## config.mk

```make
export PLATFORM = asap7
export DESIGN_NAME = clk_period_meter
export DESIGN_NICKNAME = d
export VERILOG_FILES = /design/src/rtl/clk_period_meter.sv
export SDC_FILE = /design/constraint.sdc
export NUM_CORES = 1
export LEC_CHECK = 0
export BUFFER_PORTS_ARGS = -buffer_cell BUFx2_ASAP7_75t_R
export CORE_MARGIN = 1
export CORE_UTILIZATION = 50
export CORNER = TC
export CTS_BUF_LIST = BUFx4_ASAP7_75t_R BUFx8_ASAP7_75t_R BUFx16f_ASAP7_75t_R
export DETAILED_ROUTE_END_ITERATION = 10
export PLACE_DENSITY = 0.74
export SETUP_SLACK_MARGIN = 2.0
export SYNTH_ARGS = -nofsm -noshare
export SYNTH_HDL_FRONTEND = slang
export SYNTH_SLANG_ARGS = --single-unit
```

## constraint.sdc

```tcl
# times in ps, capacitances in fF
create_clock -name clk_in -period 640 [get_ports clk_in]
set_input_delay 128 -clock clk_in [delete_from_list [all_inputs] [get_ports clk_in]]
set_output_delay 128 -clock clk_in [all_outputs]
set_load 5 [all_outputs]
```

## src/rtl/clk_period_meter.sv

```systemverilog
// Measures period and high time of a slow clock-like signal in clk_in cycles, with loss-of-signal timeout.
// Define CLK_METER_DUTY_EN to compile in the high-time counter, high_out and duty_ok.
module clk_period_meter #(
   parameter int CNT_W       = 16,
   parameter int SYNC_STAGES = 2
) (
   input  logic             clk_in,
   input  logic             rst,
   input  logic             sig_in,
   output logic [CNT_W-1:0] period_out,
   output logic [CNT_W-1:0] high_out,
   output logic             meas_valid,
   output logic             duty_ok,
   output logic             timeout
);

   typedef enum logic {WAIT, MEAS} state_t;

   localparam logic [CNT_W-1:0] CNT_ONE = {{(CNT_W-1){1'b0}}, 1'b1};
   localparam logic [CNT_W-1:0] CNT_MAX = {CNT_W{1'b1}};

   state_t                 state;
   logic [SYNC_STAGES-1:0] sync_p0;
   logic                   s_p0;
   logic                   s_d_p1;
   logic                   rise;
   logic [CNT_W-1:0]       pcnt;

   // Stage 0: synchronizer chain on the asynchronous input
   always_ff @(posedge clk_in) begin
      if (rst) begin
         sync_p0 <= '0;
         s_d_p1  <= 1'b0;
      end else begin
         sync_p0 <= {sync_p0[SYNC_STAGES-2:0], sig_in};
         s_d_p1  <= s_p0;
      end
   end

   assign s_p0 = sync_p0[SYNC_STAGES-1];
   assign rise = s_p0 & ~s_d_p1;

   // Stage 1: period FSM; the rise cycle itself counts as cycle 1 of the new period
   always_ff @(posedge clk_in) begin
      if (rst) begin
         state      <= WAIT;
         pcnt       <= '0;
         period_out <= '0;
         meas_valid <= 1'b0;
         timeout    <= 1'b0;
      end else begin
         meas_valid <= 1'b0;
         case (state)
            WAIT: begin
               if (rise) begin
                  pcnt    <= CNT_ONE;
                  timeout <= 1'b0;
                  state   <= MEAS;
               end
            end
            MEAS: begin
               if (rise) begin
                  period_out <= pcnt;
                  meas_valid <= 1'b1;
                  pcnt       <= CNT_ONE;
               end else if (pcnt == CNT_MAX) begin
                  timeout <= 1'b1;
                  state   <= WAIT;
               end else begin
                  pcnt <= pcnt + CNT_ONE;
               end
            end
            default: state <= WAIT;
         endcase
      end
   end

`ifdef CLK_METER_DUTY_EN
   logic [CNT_W-1:0] hcnt;

   // Balanced when |2*high - period| <= 1; one extra bit keeps 2*high from overflowing
   function automatic logic duty_balanced(input logic [CNT_W-1:0] high,
                                          input logic [CNT_W-1:0] period);
      logic signed [CNT_W+1:0] diff;
      logic signed [CNT_W+1:0] lim;
      lim  = $signed({{(CNT_W+1){1'b0}}, 1'b1});
      diff = $signed({1'b0, high, 1'b0}) - $signed({2'b00, period});
      return (diff <= lim) && (diff >= -lim);
   endfunction

   // Stage 1: high-time counter tracks the period FSM
   always_ff @(posedge clk_in) begin
      if (rst) begin
         hcnt     <= '0;
         high_out <= '0;
         duty_ok  <= 1'b0;
      end else if (rise && (state == MEAS)) begin
         high_out <= hcnt;
         duty_ok  <= duty_balanced(hcnt, pcnt);
         hcnt     <= CNT_ONE;
      end else if (rise) begin
         hcnt <= CNT_ONE;
      end else if ((state == MEAS) && (pcnt != CNT_MAX)) begin
         hcnt <= hcnt + {{(CNT_W-1){1'b0}}, s_p0};
      end
   end
`else
   assign high_out = '0;
   assign duty_ok  = 1'b0;
`endif

endmodule

```

# ---- After elaboration in Yosys (flattened, before gate mapping)
# Cells that the tools add are included.
dict set report word_totals {
  word_cells 32
  out_inout_bits 35
  register_bits 38
  in_bits 3
}
dict set report classes {
  n_eq_ne 5
  n_mux 12
  bitwise_logic 3
  reduce_logical 4
  n_addsub 1
}
# op n
set op_table {}
lappend op_table {{two-way mux 16 bit} 3}
lappend op_table {{one-hot mux 16 bit (2 select lines)} 1}
lappend op_table {{adder 16 x 1 -> 16 bit (second input constant)} 1}
lappend op_table {{== test 16 bit (second input constant)} 1}
lappend op_table {{two-way mux 1 bit} 6}
lappend op_table {{!= test 2 bit (second input constant)} 2}
lappend op_table {{one-hot mux 1 bit (2 select lines)} 2}
lappend op_table {{AND reduction 2 bit} 2}
lappend op_table {{!= test 3 bit (second input constant)} 1}
lappend op_table {{AND reduction 3 bit} 1}
lappend op_table {{!= test 2 x 1 -> 1 bit (second input constant)} 1}
lappend op_table {{NOT 1 bit} 2}
lappend op_table {{OR reduction 2 bit} 1}
lappend op_table {{AND 1 bit} 1}

# ---- Depth between registers and ports, before layout
# Gate-level depths: netlist of the first run.
dict set report depth {
  ltp_word 4
  ltp_mapped 7
  depth_no_buf 5
}

# ---- Least setup slack after synthesis of the first run
# No wires, ideal clock.
dict set report synth_path {
  path_kind {register to register}
  from {register pcnt[0]}
  to {register pcnt[11]}
  setup_ps 18.3
  stages_incl_launch_ff 7
  arrival_time_ps 276.2
  path_slack_ps 345.5
  n_path_buf 1
  required_ps 621.7
  synth_period_minus_slack_ps 294.5
  cell_sequence {DFFHQNx1 BUFx6f OR5x1 OR3x1 OR5x1 XOR2x2 AND2x2}
}
dict set report synth_between {
  elab_chain_cells 4
  word_cells_on_any_way 7
  cone_classes {add/sub: 1; eq/ne: 2; mux: 3; reduce/logical: 1}
}
# element line
set synth_rtl {}
lappend synth_rtl {{from (decl)} 27} ;# logic [CNT_W-1:0] pcnt;
lappend synth_rtl {{from (signal assigned)} 70} ;# pcnt <= pcnt + CNT_ONE;
lappend synth_rtl {{adder 16 x 1 -> 16 bit} 70}
lappend synth_rtl {{two-way mux 16 bit} 66} ;# end else if (pcnt == CNT_MAX) begin
lappend synth_rtl {{two-way mux 16 bit} 62} ;# if (rise) begin
lappend synth_rtl {{one-hot mux 16 bit (2 select lines)} 53} ;# case (state)
# Several ways; a longest one is shown, not always the timed one. The select of a mux whose other input is x is not followed.
# A chain may end at the register's enable or synchronous reset.

# ---- Final worst setup path of the first run
dict set report layout_path {
  from {register pcnt[0]}
  to {register pcnt[4]}
}
# Same word-level chain as after synthesis.

==> impl_metrics.py, run 1 <==
metrics = {
    "status": {
        "status": "complete, no violations",
    },
    "worst_setup_path": {
        "setup.worst_path.class": "register to register",
        "cp_cell_sequence": "OR5x1, OR4x2, OAI22x1, OR3x1, AND3x1",
        "worst-endpoint-arrival_ps": 382,
        "critPathRequiredTime_ps": 686,
        "critical_path.top_delay_family": "simple AND/OR/NAND/NOR gates",
        "end_kind": "register",
        "max_stage_delay_ps": 77,
        "startpoint_type": "register",
        "cp_num_buf_inv": 0,
        "slowest_stage": "DFFHQNx1",
        "crit_path_max_fo": 12,
    },
    "run": {
        "drv.max_cap_violation_count": 0,
    },
    "grt": {
        "largest_net_degree_at_the_start_of_global_routing": 32,
        "grt.m4_usage": 0.0220,
        "grtUsagem2": 0.128,
        "grt_pass1_wl_um": 620,
        "busiest_layer": "M2",
        "first_global_vias": 1437,
        "use_m3": 0.103,
        "global_route.overflow_total": 0,
        "globalRouteTotalUtil": 0.0570,
    },
    "clock_tree": {
        "worstSkewPairLatency_ps": 56,
        "hold_buffers": 0,
        "cts-htree-levels": 2,
        "clockRootBuffer": "BUFx4",
        "worst_setup_hold_path_clk_slew_ps": 23,
        "tritoncts.num_buffers": 5,
        "cts_post_setup_buffers_inserted": 0,
        "tritoncts_clock_tree": "built",
        "numClockSinks": 38,
        "cts_max_path_buffers": 2,
        "cts_repair_resize_count": 0,
    },
    "logic_synthesis": {
        "netlist-cell-type-count": 25,
        "avgSynthCellArea_um2": 0.128,
        "synth.cell_area_um2": 25.5,
        "synth_top_area_cell": "DFFHQNx1",
        "synth_top_flop_cell": "DFFHQNx1",
        "post_synth_main_area_contributors": "DFFHQNx1 (43%), OA211x2 (9.1%), BUFx2 (6.6%)",
        "synth_cells": 200,
        "ys_async_sr_fraction": 0,
        "ys_ff_latch": 38,
        "yosysTopAreaCellShare": 0.434,
        "synth_seq_area_share": 0.434,
        "ys_warn_count": 1,
    },
    "detailed_routing": {
        "drc": 0,
        "vias": 1608,
        "routed_via_density": 5.93,
        "wirelength_um": 372,
        "antenna_violating_nets_post_route": 0,
        "drt_iter0_drc": 22,
        "routed_wire_length_per_instance_um": 1.37,
        "detailedRoute.firstPassIterationCount": 2,
    },
    "sta": {
        "hold_viol_final": 0,
        "setup-tns-final_ps": 0,
        "maxSlewViolCount": 0,
        "layout_min_cycle_time_ps": 336,
        "fin_worst_skew_ps": 3.55,
        "setup_slack_ps": 304,
        "final_number_of_setup_violating_endpoints": 0,
        "final.period_utilization": 0.524,
        "max_clock_freq_mhz": 2980,
        "worst_slew_margin_rel": 0.249,
        "worst_margin_slew_ps": 240,
        "rsz0062_at_grt": "no",
        "final.hold.worst_slack_ps": 49.3,
    },
    "place": {
        "dpl_worst_slack_ps": 304,
        "placement.io_buffers": 20,
        "postPlaceCellArea_um2": 27.3,
        "place.gp.congestion": 0.487,
        "place_inst": 263,
        "hpwl_after_dpl_um": 276,
    },
    "hold_path": {
        "timing.hold.worst.class": "register to register",
    },
    "die": {
        "fp.dieArea_um2": 83.7,
        "initial_utilization": 0.514,
        "io_pins": 38,
        "placement_rows": 26,
        "floorplan.core_area_um2": 49.7,
        "floorplan.die.height_um": 9.15,
        "die_x_um": 9.15,
    },
    "cells_and_area": {
        "num_antenna_cells": 0,
        "final_cell_count_without_fillers": 271,
        "fraction_of_final_layout_cells_sized_beyond_drive_strength_1": 0.297,
        "final_area_um2": 28.3,
        "nNetsFinal": 221,
        "areaGrowthSynthToFinish_pct": 10.8,
        "nFillCells": 287,
    },
    "power": {
        "leak_pwr_nw": 25.6,
        "peakVddDrop_mv": 1.03,
        "power.density_mw_per_mm2": 4800,
    },
}
report_power, final:
group	switching [mW]	internal (mW)	total, mW
Clock	0.0233	0.0302	0.0535
Sequential	0.00126	0.0711	0.0724
Combinational	0.00766	0.00220	0.00988
Total	0.0322	0.104	0.136
area by class of cell:
class / count / area (um2) / area share
clock buffer: 7 / 1.01 / 0.0355
clock inverter: 1 / 0.0583 / 0.00206
inverter: 28 / 1.22 / 0.0433
multi-input combinational: 108 / 11.2 / 0.396
sequential: 38 / 11.1 / 0.391
tap: 52 / 1.52 / 0.0536
tie: 17 / 0.744 / 0.0263
timing repair buffer: 20 / 1.46 / 0.0515
worst paths after layout:
path              slack (ps)          to  cells after the start       start
setup / recovery         304     pcnt[4]                      5     pcnt[0]
hold / removal            49  sync_p0[1]                      1  sync_p0[0]
setup reg to reg         304     pcnt[4]                      5     pcnt[0]
hold reg to reg           49  sync_p0[1]                      1  sync_p0[0]
per-stage QoR:
| step | power (mW) | utilization |
|---|---|---|
| detailed placement | 0.0852 | 0.549 |
| global placement | 0.0852 | 0.549 |
| floorplan | 0.0866 | - |
| CTS | 0.136 | 0.570 |
| finish | 0.136 | 0.570 |
| global route | 0.139 | 0.570 |
worst register-to-register path: cells and delay by family, from the launching register on:
family / cells / stage delay (ps)
DFF: 1 / 77
AOI/OAI and AO/OA: 1 / 57
and+or+nand+nor: 4 / 192
cells in the mapped netlist, drive strengths merged (3+ instances only):
cell type and n:
INV 28, AND3 6, DFFHQN 38, AND2 6, NOR2 8, OR5 3
OR3 9, OR2 6, OR4 9, NAND2 17, OA211 20, AO21 4
OAI21 7, BUF 25
placed cells by master (no fill, tap or decap), types with 7 or more instances in the layout:
master and count:
TIELOx1 17, OA211x2 20, BUFx2 20, OR4x1 8, DFFHQNx1 38, OR3x1 9
OAI21x1 7, NAND2x1 17, NOR2x1 8, INVx1 28
flip-flops by register name, indices dropped and copies added (netlist names):
register	flops
state	1
period_out	16
sync_p0	2
pcnt	16
timeout	1
meas_valid	1
s_d_p1	1
kinds of logic after synthesis:
group / after synthesis / share of synthesized area
simple gates: 64 / 0.228
buf+inv: 53 / 0.125
compound gates: 42 / 0.199
flops: 38 / 0.434
xor+xnor: 2 / 0.0126
other cells: 1 / 0.00171
per-layer routing:
metal | wire length, um | vias to the layer above
M7 | 0 | -
M3 | 168 | 74
M2 | 164 | 830
M6 | 0 | 0
M4 | 22 | 27
M5 | 17 | 0
M1 | - | 677
Note: power is estimated with default switching activity, not from simulation.
==> run 2, diff against run 1 <==
- ABC_AREA: unset -> 1
- PLACE_DENSITY: 0.74 -> 0.76
- clock period: 640 -> 270 ps (I/O delays scaled with it)
==> run 2 against run 1 <==
  * Synthesized cell count increased by 27%
  * Clock skew increased by 0.40 ps
  * Routed wire length increased by 29%
  * Final cell count increased by 26%
  * Area after synthesis increased by 16%
  * Power increased by 120%
  * Cell area increased by 19%
  * Largest power group unchanged
  * Highest routed layer unchanged
==> impl_metrics.py, run 2 <==
metrics = {
    "hold_path": {
        "hp-start": "sig_in",
        "worstHoldEndpoint": "sync_p0[0]",
        "timing.hold.worst.class": "primary input to register",
        "worst_hold_path.num_cells": 2,
    },
    "detailed_routing": {
        "antenna_violating_nets_post_route": 0,
        "detailedRoute.firstPassIterationCount": 3,
        "routed_wire_length_per_instance_um": 1.41,
        "routed_via_density": 5.69,
        "vias": 1941,
        "drc": 0,
        "wirelength_um": 480,
        "drt_iter0_drc": 37,
        "routed_length_on_m2_um": 196,
        "m4WireLength_um": 38,
        "routed-wl-m3_um": 230,
    },
    "logic_synthesis": {
        "netlist-cell-type-count": 19,
        "yosysTopAreaCellShare": 0.373,
        "ys_warn_count": 1,
        "ys_ff_latch": 38,
        "synth_commonest_cells": "INVx1 (45), DFFHQNx1 (38), OA21x2 (33), NAND2x1 (31), BUFx2 (23)",
        "synth_top_flop_cell": "DFFHQNx1",
        "synth.cell_area_um2": 29.7,
        "post_synth_main_area_contributors": "DFFHQNx1 (37%), OA21x2 (11%), NAND2x1 (9.1%)",
        "avgSynthCellArea_um2": 0.118,
        "ys_async_sr_fraction": 0,
        "synth.most_common_cell": "INVx1",
        "synth_cells": 253,
        "synth_top_area_cell": "DFFHQNx1",
        "synth_seq_area_share": 0.373,
    },
    "power": {
        "leak_pwr_nw": 31.4,
        "power.density_mw_per_mm2": 9070,
        "peakVddDrop_mv": 1.86,
    },
    "sta": {
        "fin_worst_skew_ps": 3.95,
        "final.period_utilization": 0.949,
        "maxSlewViolCount": 0,
        "final_number_of_setup_violating_endpoints": 0,
        "layout_min_cycle_time_ps": 256,
        "worst_margin_slew_ps": 73.6,
        "worst_slew_margin_rel": 0.770,
        "setup-tns-final_ps": 0,
        "max_clock_freq_mhz": 3900,
        "hold_viol_final": 0,
        "final.hold.worst_slack_ps": 15.2,
        "setup_slack_ps": 13.6,
        "rsz0062_at_grt": "no",
    },
    "worst_setup_path": {
        "critPathLaunch": "pcnt[1]",
        "crit_path_max_fo": 7,
        "end_kind": "register",
        "slowest_stage": "DFFHQNx1",
        "cp_num_buf_inv": 1,
        "critPathRequiredTime_ps": 320,
        "critical_path.top_delay_family": "simple AND/OR/NAND/NOR gates",
        "regToRegEndpoint": "pcnt[14]",
        "worst-r2r-cell-count": 8,
        "max_stage_delay_ps": 70,
        "rr_startpoint": "pcnt[1]",
        "cp_cell_sequence": "NOR2x2, NAND2x2, NOR2x2, NAND2x2, OAI21x1, BUFx3, NAND2x1, AOI21x1",
        "worst-endpoint-arrival_ps": 306,
        "reg2reg_setup_slack_ps": 14,
        "setup.worst_path.class": "register to register",
        "startpoint_type": "register",
    },
    "die": {
        "fp.dieArea_um2": 94.3,
        "placement_rows": 28,
        "die_x_um": 9.71,
        "io_pins": 38,
        "initial_utilization": 0.513,
        "floorplan.core_area_um2": 58.0,
        "floorplan.die.height_um": 9.71,
    },
    "clock_tree": {
        "numClockSinks": 38,
        "worst_setup_hold_path_clk_slew_ps": 23,
        "hold_buffers": 0,
        "tritoncts.num_buffers": 5,
        "cts-htree-levels": 2,
        "worstSkewPairLatency_ps": 56,
        "tritoncts_clock_tree": "built",
        "clockRootBuffer": "BUFx4",
        "cts_max_path_buffers": 2,
    },
    "cells_and_area": {
        "areaGrowthSynthToFinish_pct": 13.0,
        "layout_commonest_cell": "INVx1",
        "final_core_util": 0.580,
        "num_antenna_cells": 0,
        "nFillCells": 346,
        "reg_top3": "pcnt x16, period_out x16, sync_p0 x2",
        "final_area_um2": 33.6,
        "layout.cells.most_common_list": "INVx1 (45), DFFHQNx1 (38), OA21x2 (33)",
        "nNetsFinal": 287,
        "fraction_of_final_layout_cells_sized_beyond_drive_strength_1": 0.316,
    },
    "place": {
        "hpwl_after_dpl_um": 368,
        "place.gp.congestion": 0.504,
        "placement.io_buffers": 20,
        "dpl_worst_slack_ps": 15.8,
        "postPlaceCellArea_um2": 32.6,
    },
    "grt": {
        "first_global_vias": 1945,
        "grt_pass1_wl_um": 815,
        "globalRouteTotalUtil": 0.0664,
        "largest_net_degree_at_the_start_of_global_routing": 19,
        "global_route.overflow_total": 0,
    },
    "run": {
        "drv.max_cap_violation_count": 0,
    },
    "status": {
        "status": "complete, no violations",
    },
}
## run 2: cell types whose count changed in the layout (fill, tap and decap cells not counted), sizes merged, moves of 3 or more
cell   change
AO21       +4
AOI21     +16
BUF       +12
INV       +17
NAND2     +16
NAND3      +4
NOR2      +15
OA21      +31
OA211     -20
OR2        -6
OR3        -7
OR4        -9
OR5        -3
## run 2: cells by family (layout without fill, tap and decap cells)
| logic type | after synthesis | count (layout) | share of synthesized area |
|---|---|---|---|
| other cells | 1 | 17 | 0.00147 |
| simple gates | 74 | 74 | 0.237 |
| buf+inv | 69 | 85 | 0.127 |
| xor+xnor | 4 | 4 | 0.0216 |
| flops | 38 | 38 | 0.373 |
| compound gates | 67 | 67 | 0.240 |
## run 2: final cells by class
class | instances | area [um2] | share of cell area
Clock buffer | 7 | 0.714 | 0.0213
Clock inverter | 1 | 0.0729 | 0.00217
Inverter | 45 | 1.97 | 0.0586
Multi-Input combinational cell | 145 | 14.8 | 0.441
Sequential cell | 38 | 11.1 | 0.330
Tap cell | 56 | 1.63 | 0.0486
Tie cell | 17 | 0.744 | 0.0221
Timing Repair Buffer | 32 | 2.57 | 0.0764
## run 2: stage by stage
step / std cells / total power [mW]
6_report: 341 / 0.305
4_1_cts: 339 / 0.305
2_1_floorplan: 269 / 0.208
5_1_grt: 341 / 0.313
3_5_place_dp: 331 / 0.208
3_3_place_gp: 331 / 0.208
## run 2: metal layers
| metal | GRT usage | part of all wire | vias up |
|---|---|---|---|
| M3 | 0.131 | 0.48 | 84 |
| M4 | 0.0215 | 0.079 | 27 |
| M1 | - | - | 812 |
| M2 | 0.144 | 0.41 | 1018 |
| M6 | 0 | 0 | 0 |
| M5 | 0.0259 | 0.031 | 0 |
| M7 | 0 | 0 | - |
## run 2: what timing repair did
action / CTS / global route
setup buffers: 0 / 2
endpoints found under the setup margin: 0 / 4
gates resized for setup: 0 / 0
## run 2: worst max-delay path by stage
stage / to / slack, ps / depth (start not counted)
after floorplan: pcnt[8] / 6 / 8
after global placement: pcnt[14] / 21 / 8
after detailed placement: pcnt[10] / 16 / 8
after CTS: pcnt[10] / 12 / 8
after global routing: pcnt[14] / 3 / 8
final: pcnt[14] / 14 / 8
## run 2: where the power goes
group | internal (mW) | leakage, nW | switching, mW
Combinational | 0.00949 | 22.1 | 0.0230
Clock | 0.0480 | 0.912 | 0.0544
Sequential | 0.168 | 8.34 | 0.00151
Total | 0.226 | 31.4 | 0.0789
==> run 3, diff against run 2 <==
- MAX_ROUTING_LAYER: unset -> M5
==> run 3 against run 2 <==
  * Sequential share of layout area is 0.072 points higher
  * Critical path type unchanged
  * Die area stayed put
  * Setup slack better by 2.6 ps
  * Largest cell class unchanged
  * Worst hold slack better by 2.5 ps
  * Core utilization is 0.13 points lower
  * Highest routed layer unchanged
==> impl_metrics.py, run 3 (same netlist as run 2, synthesis figures left out) <==
metrics = {
    "cells_and_area": {
        "final_area_um2": 33.5,
        "layout_commonest_cell": "INVx1",
        "reg_top3": "pcnt x16, period_out x16, sync_p0 x2",
        "layout.area.seq_um2": 11.1,
        "area_of_combinational_cells_with_multiple_inputs_um2": 14.8,
        "final_cell_count_without_fillers": 340,
        "nFillCells": 329,
        "num_antenna_cells": 0,
        "fraction_of_final_layout_cells_sized_beyond_drive_strength_1": 0.313,
        "layout.cells.most_common_list": "INVx1 (45), DFFHQNx1 (38), OA21x2 (33)",
        "nNetsFinal": 287,
        "areaGrowthSynthToFinish_pct": 12.7,
    },
    "grt": {
        "global_route.overflow_total": 0,
        "globalRouteTotalUtil": 0.0848,
        "first_global_vias": 1920,
        "grt_pass1_wl_um": 806,
        "largest_net_degree_at_the_start_of_global_routing": 19,
    },
    "detailed_routing": {
        "routed_via_density": 5.71,
        "drc": 0,
        "routed_wire_length_per_instance_um": 1.40,
        "drt_iter0_drc": 41,
        "wirelength_um": 477,
        "vias": 1943,
        "antenna_violating_nets_post_route": 0,
        "detailedRoute.firstPassIterationCount": 2,
    },
    "worst_setup_path": {
        "rr_startpoint": "pcnt[0]",
        "max_stage_delay_ps": 68,
        "slowest_stage": "DFFHQNx1",
        "cp_cell_sequence": "NOR2x2, NAND2x2, NOR2x2, NAND2x2, OAI21x1, BUFx3, NAND2x1, AOI21x1",
        "regToRegEndpoint": "pcnt[11]",
        "worst-r2r-cell-count": 8,
        "setup.worst_path.class": "register to register",
        "critPathRequiredTime_ps": 318,
        "crit_path_end": "pcnt[11]",
        "worst-endpoint-arrival_ps": 302,
        "reg2reg_setup_slack_ps": 16,
        "crit_path_max_fo": 7,
        "startpoint_type": "register",
        "critPathLaunch": "pcnt[0]",
        "end_kind": "register",
    },
    "clock_tree": {
        "worst_setup_hold_path_clk_slew_ps": 22,
        "tritoncts.num_buffers": 5,
        "cts_max_path_buffers": 2,
        "worstSkewPairLatency_ps": 55,
        "cts_post_setup_buffers_inserted": 0,
        "hold_buffers": 0,
        "cts-htree-levels": 2,
        "numClockSinks": 38,
        "cts_repair_resize_count": 0,
        "clockRootBuffer": "BUFx4",
        "tritoncts_clock_tree": "built",
    },
    "sta": {
        "rsz0062_at_grt": "no",
        "final.period_utilization": 0.940,
        "fin_worst_skew_ps": 3.78,
        "maxSlewViolCount": 0,
        "worst_margin_slew_ps": 73.5,
        "worst_slew_margin_rel": 0.770,
        "final_number_of_setup_violating_endpoints": 0,
        "max_clock_freq_mhz": 3940,
        "layout_min_cycle_time_ps": 254,
        "hold_viol_final": 0,
        "setup-tns-final_ps": 0,
    },
    "die": {
        "fp.dieArea_um2": 94.3,
        "placement_rows": 28,
        "initial_utilization": 0.513,
        "io_pins": 38,
        "die_x_um": 9.71,
        "floorplan.core_area_um2": 58.0,
        "floorplan.die.height_um": 9.71,
    },
    "place": {
        "place_inst": 331,
        "placement.io_buffers": 20,
        "postPlaceCellArea_um2": 32.6,
        "place.gp.congestion": 0.558,
        "hpwl_after_dpl_um": 369,
    },
    "power": {
        "leak_pwr_nw": 31.3,
        "peakVddDrop_mv": 1.98,
        "fraction_of_power_consumed_by_sequential_logic": 0.568,
        "netSwitchingPower_mw": 0.0749,
        "post-layout-total-power_mw": 0.300,
        "power_frac_clock": 0.324,
        "net_switching_share_of_the_total_power": 0.250,
        "comb_power_share": 0.109,
        "power.density_mw_per_mm2": 8940,
        "power_report.internal_total_mw": 0.225,
    },
    "hold_path": {
        "timing.hold.worst.class": "primary input to register",
    },
    "status": {
        "status": "complete, no violations",
    },
    "run": {
        "drv.max_cap_violation_count": 0,
    },
}
-- run 3: cell count changes in the layout (fill, tap and decap cells not counted), sizes merged --
cell	before	now
INV	46	45
-- run 3: worst min path at each step --
stage / startpoint / to / cells past startpoint
4_1_cts: sig_in / sync_p0[0] / 2
5_1_grt: sig_in / sync_p0[0] / 2
2_1_floorplan: sync_p0[0] / sync_p0[1] / 1
3_3_place_gp: sync_p0[0] / sync_p0[1] / 1
3_5_place_dp: sync_p0[0] / sync_p0[1] / 1
6_report: sig_in / sync_p0[0] / 2
-- run 3: final cells by class --
cell class	count	area share
well taps	56	0.0487
inverters	45	0.0587
multi-input cells	145	0.442
tie cells	17	0.0222
clock buffers	7	0.0213
flip-flops and latches	38	0.330
repair buffers	32	0.0765
-- run 3: power by group through the flow --
stage,registers [mW],logic (mW),clock network [mW]
final,0.170,0.0325,0.0971
after global routing,0.170,0.0342,0.104
after CTS,0.170,0.0313,0.0988
after detailed placement,0.177,0.0312,0
after global placement,0.177,0.0311,0
after floorplan,0.177,0.0307,0
-- run 3: metrics by stage --
stage	worst slack, ps	hold WS (ps)	util
after floorplan	6.48	48.9	-
after global placement	20.8	49.8	0.563
after detailed placement	16.6	50.0	0.563
after CTS	11.9	16.9	0.575
after global routing	5.35	15.2	0.578
final	16.2	17.7	0.578
-- run 3: metal layers --
layer / track usage / up-vias / wire length [um] / share of wire
M6: - / 0 / 0 / 0
M7: - / - / 0 / 0
M3: 0.127 / 87 / 229 / 0.48
M1: - / 811 / - / -
M4: 0.0186 / 24 / 33 / 0.069
M2: 0.148 / 1021 / 197 / 0.41
M5: 0.0237 / 0 / 16 / 0.034
-- run 3: critical path, delay by kind of cell, from the launching register on --
family / cells / cell delay (ps)
and+or+nand+nor: 5 / 115
DFF: 1 / 68
buffers and inverters: 1 / 32
AOI/OAI and AO/OA: 2 / 29
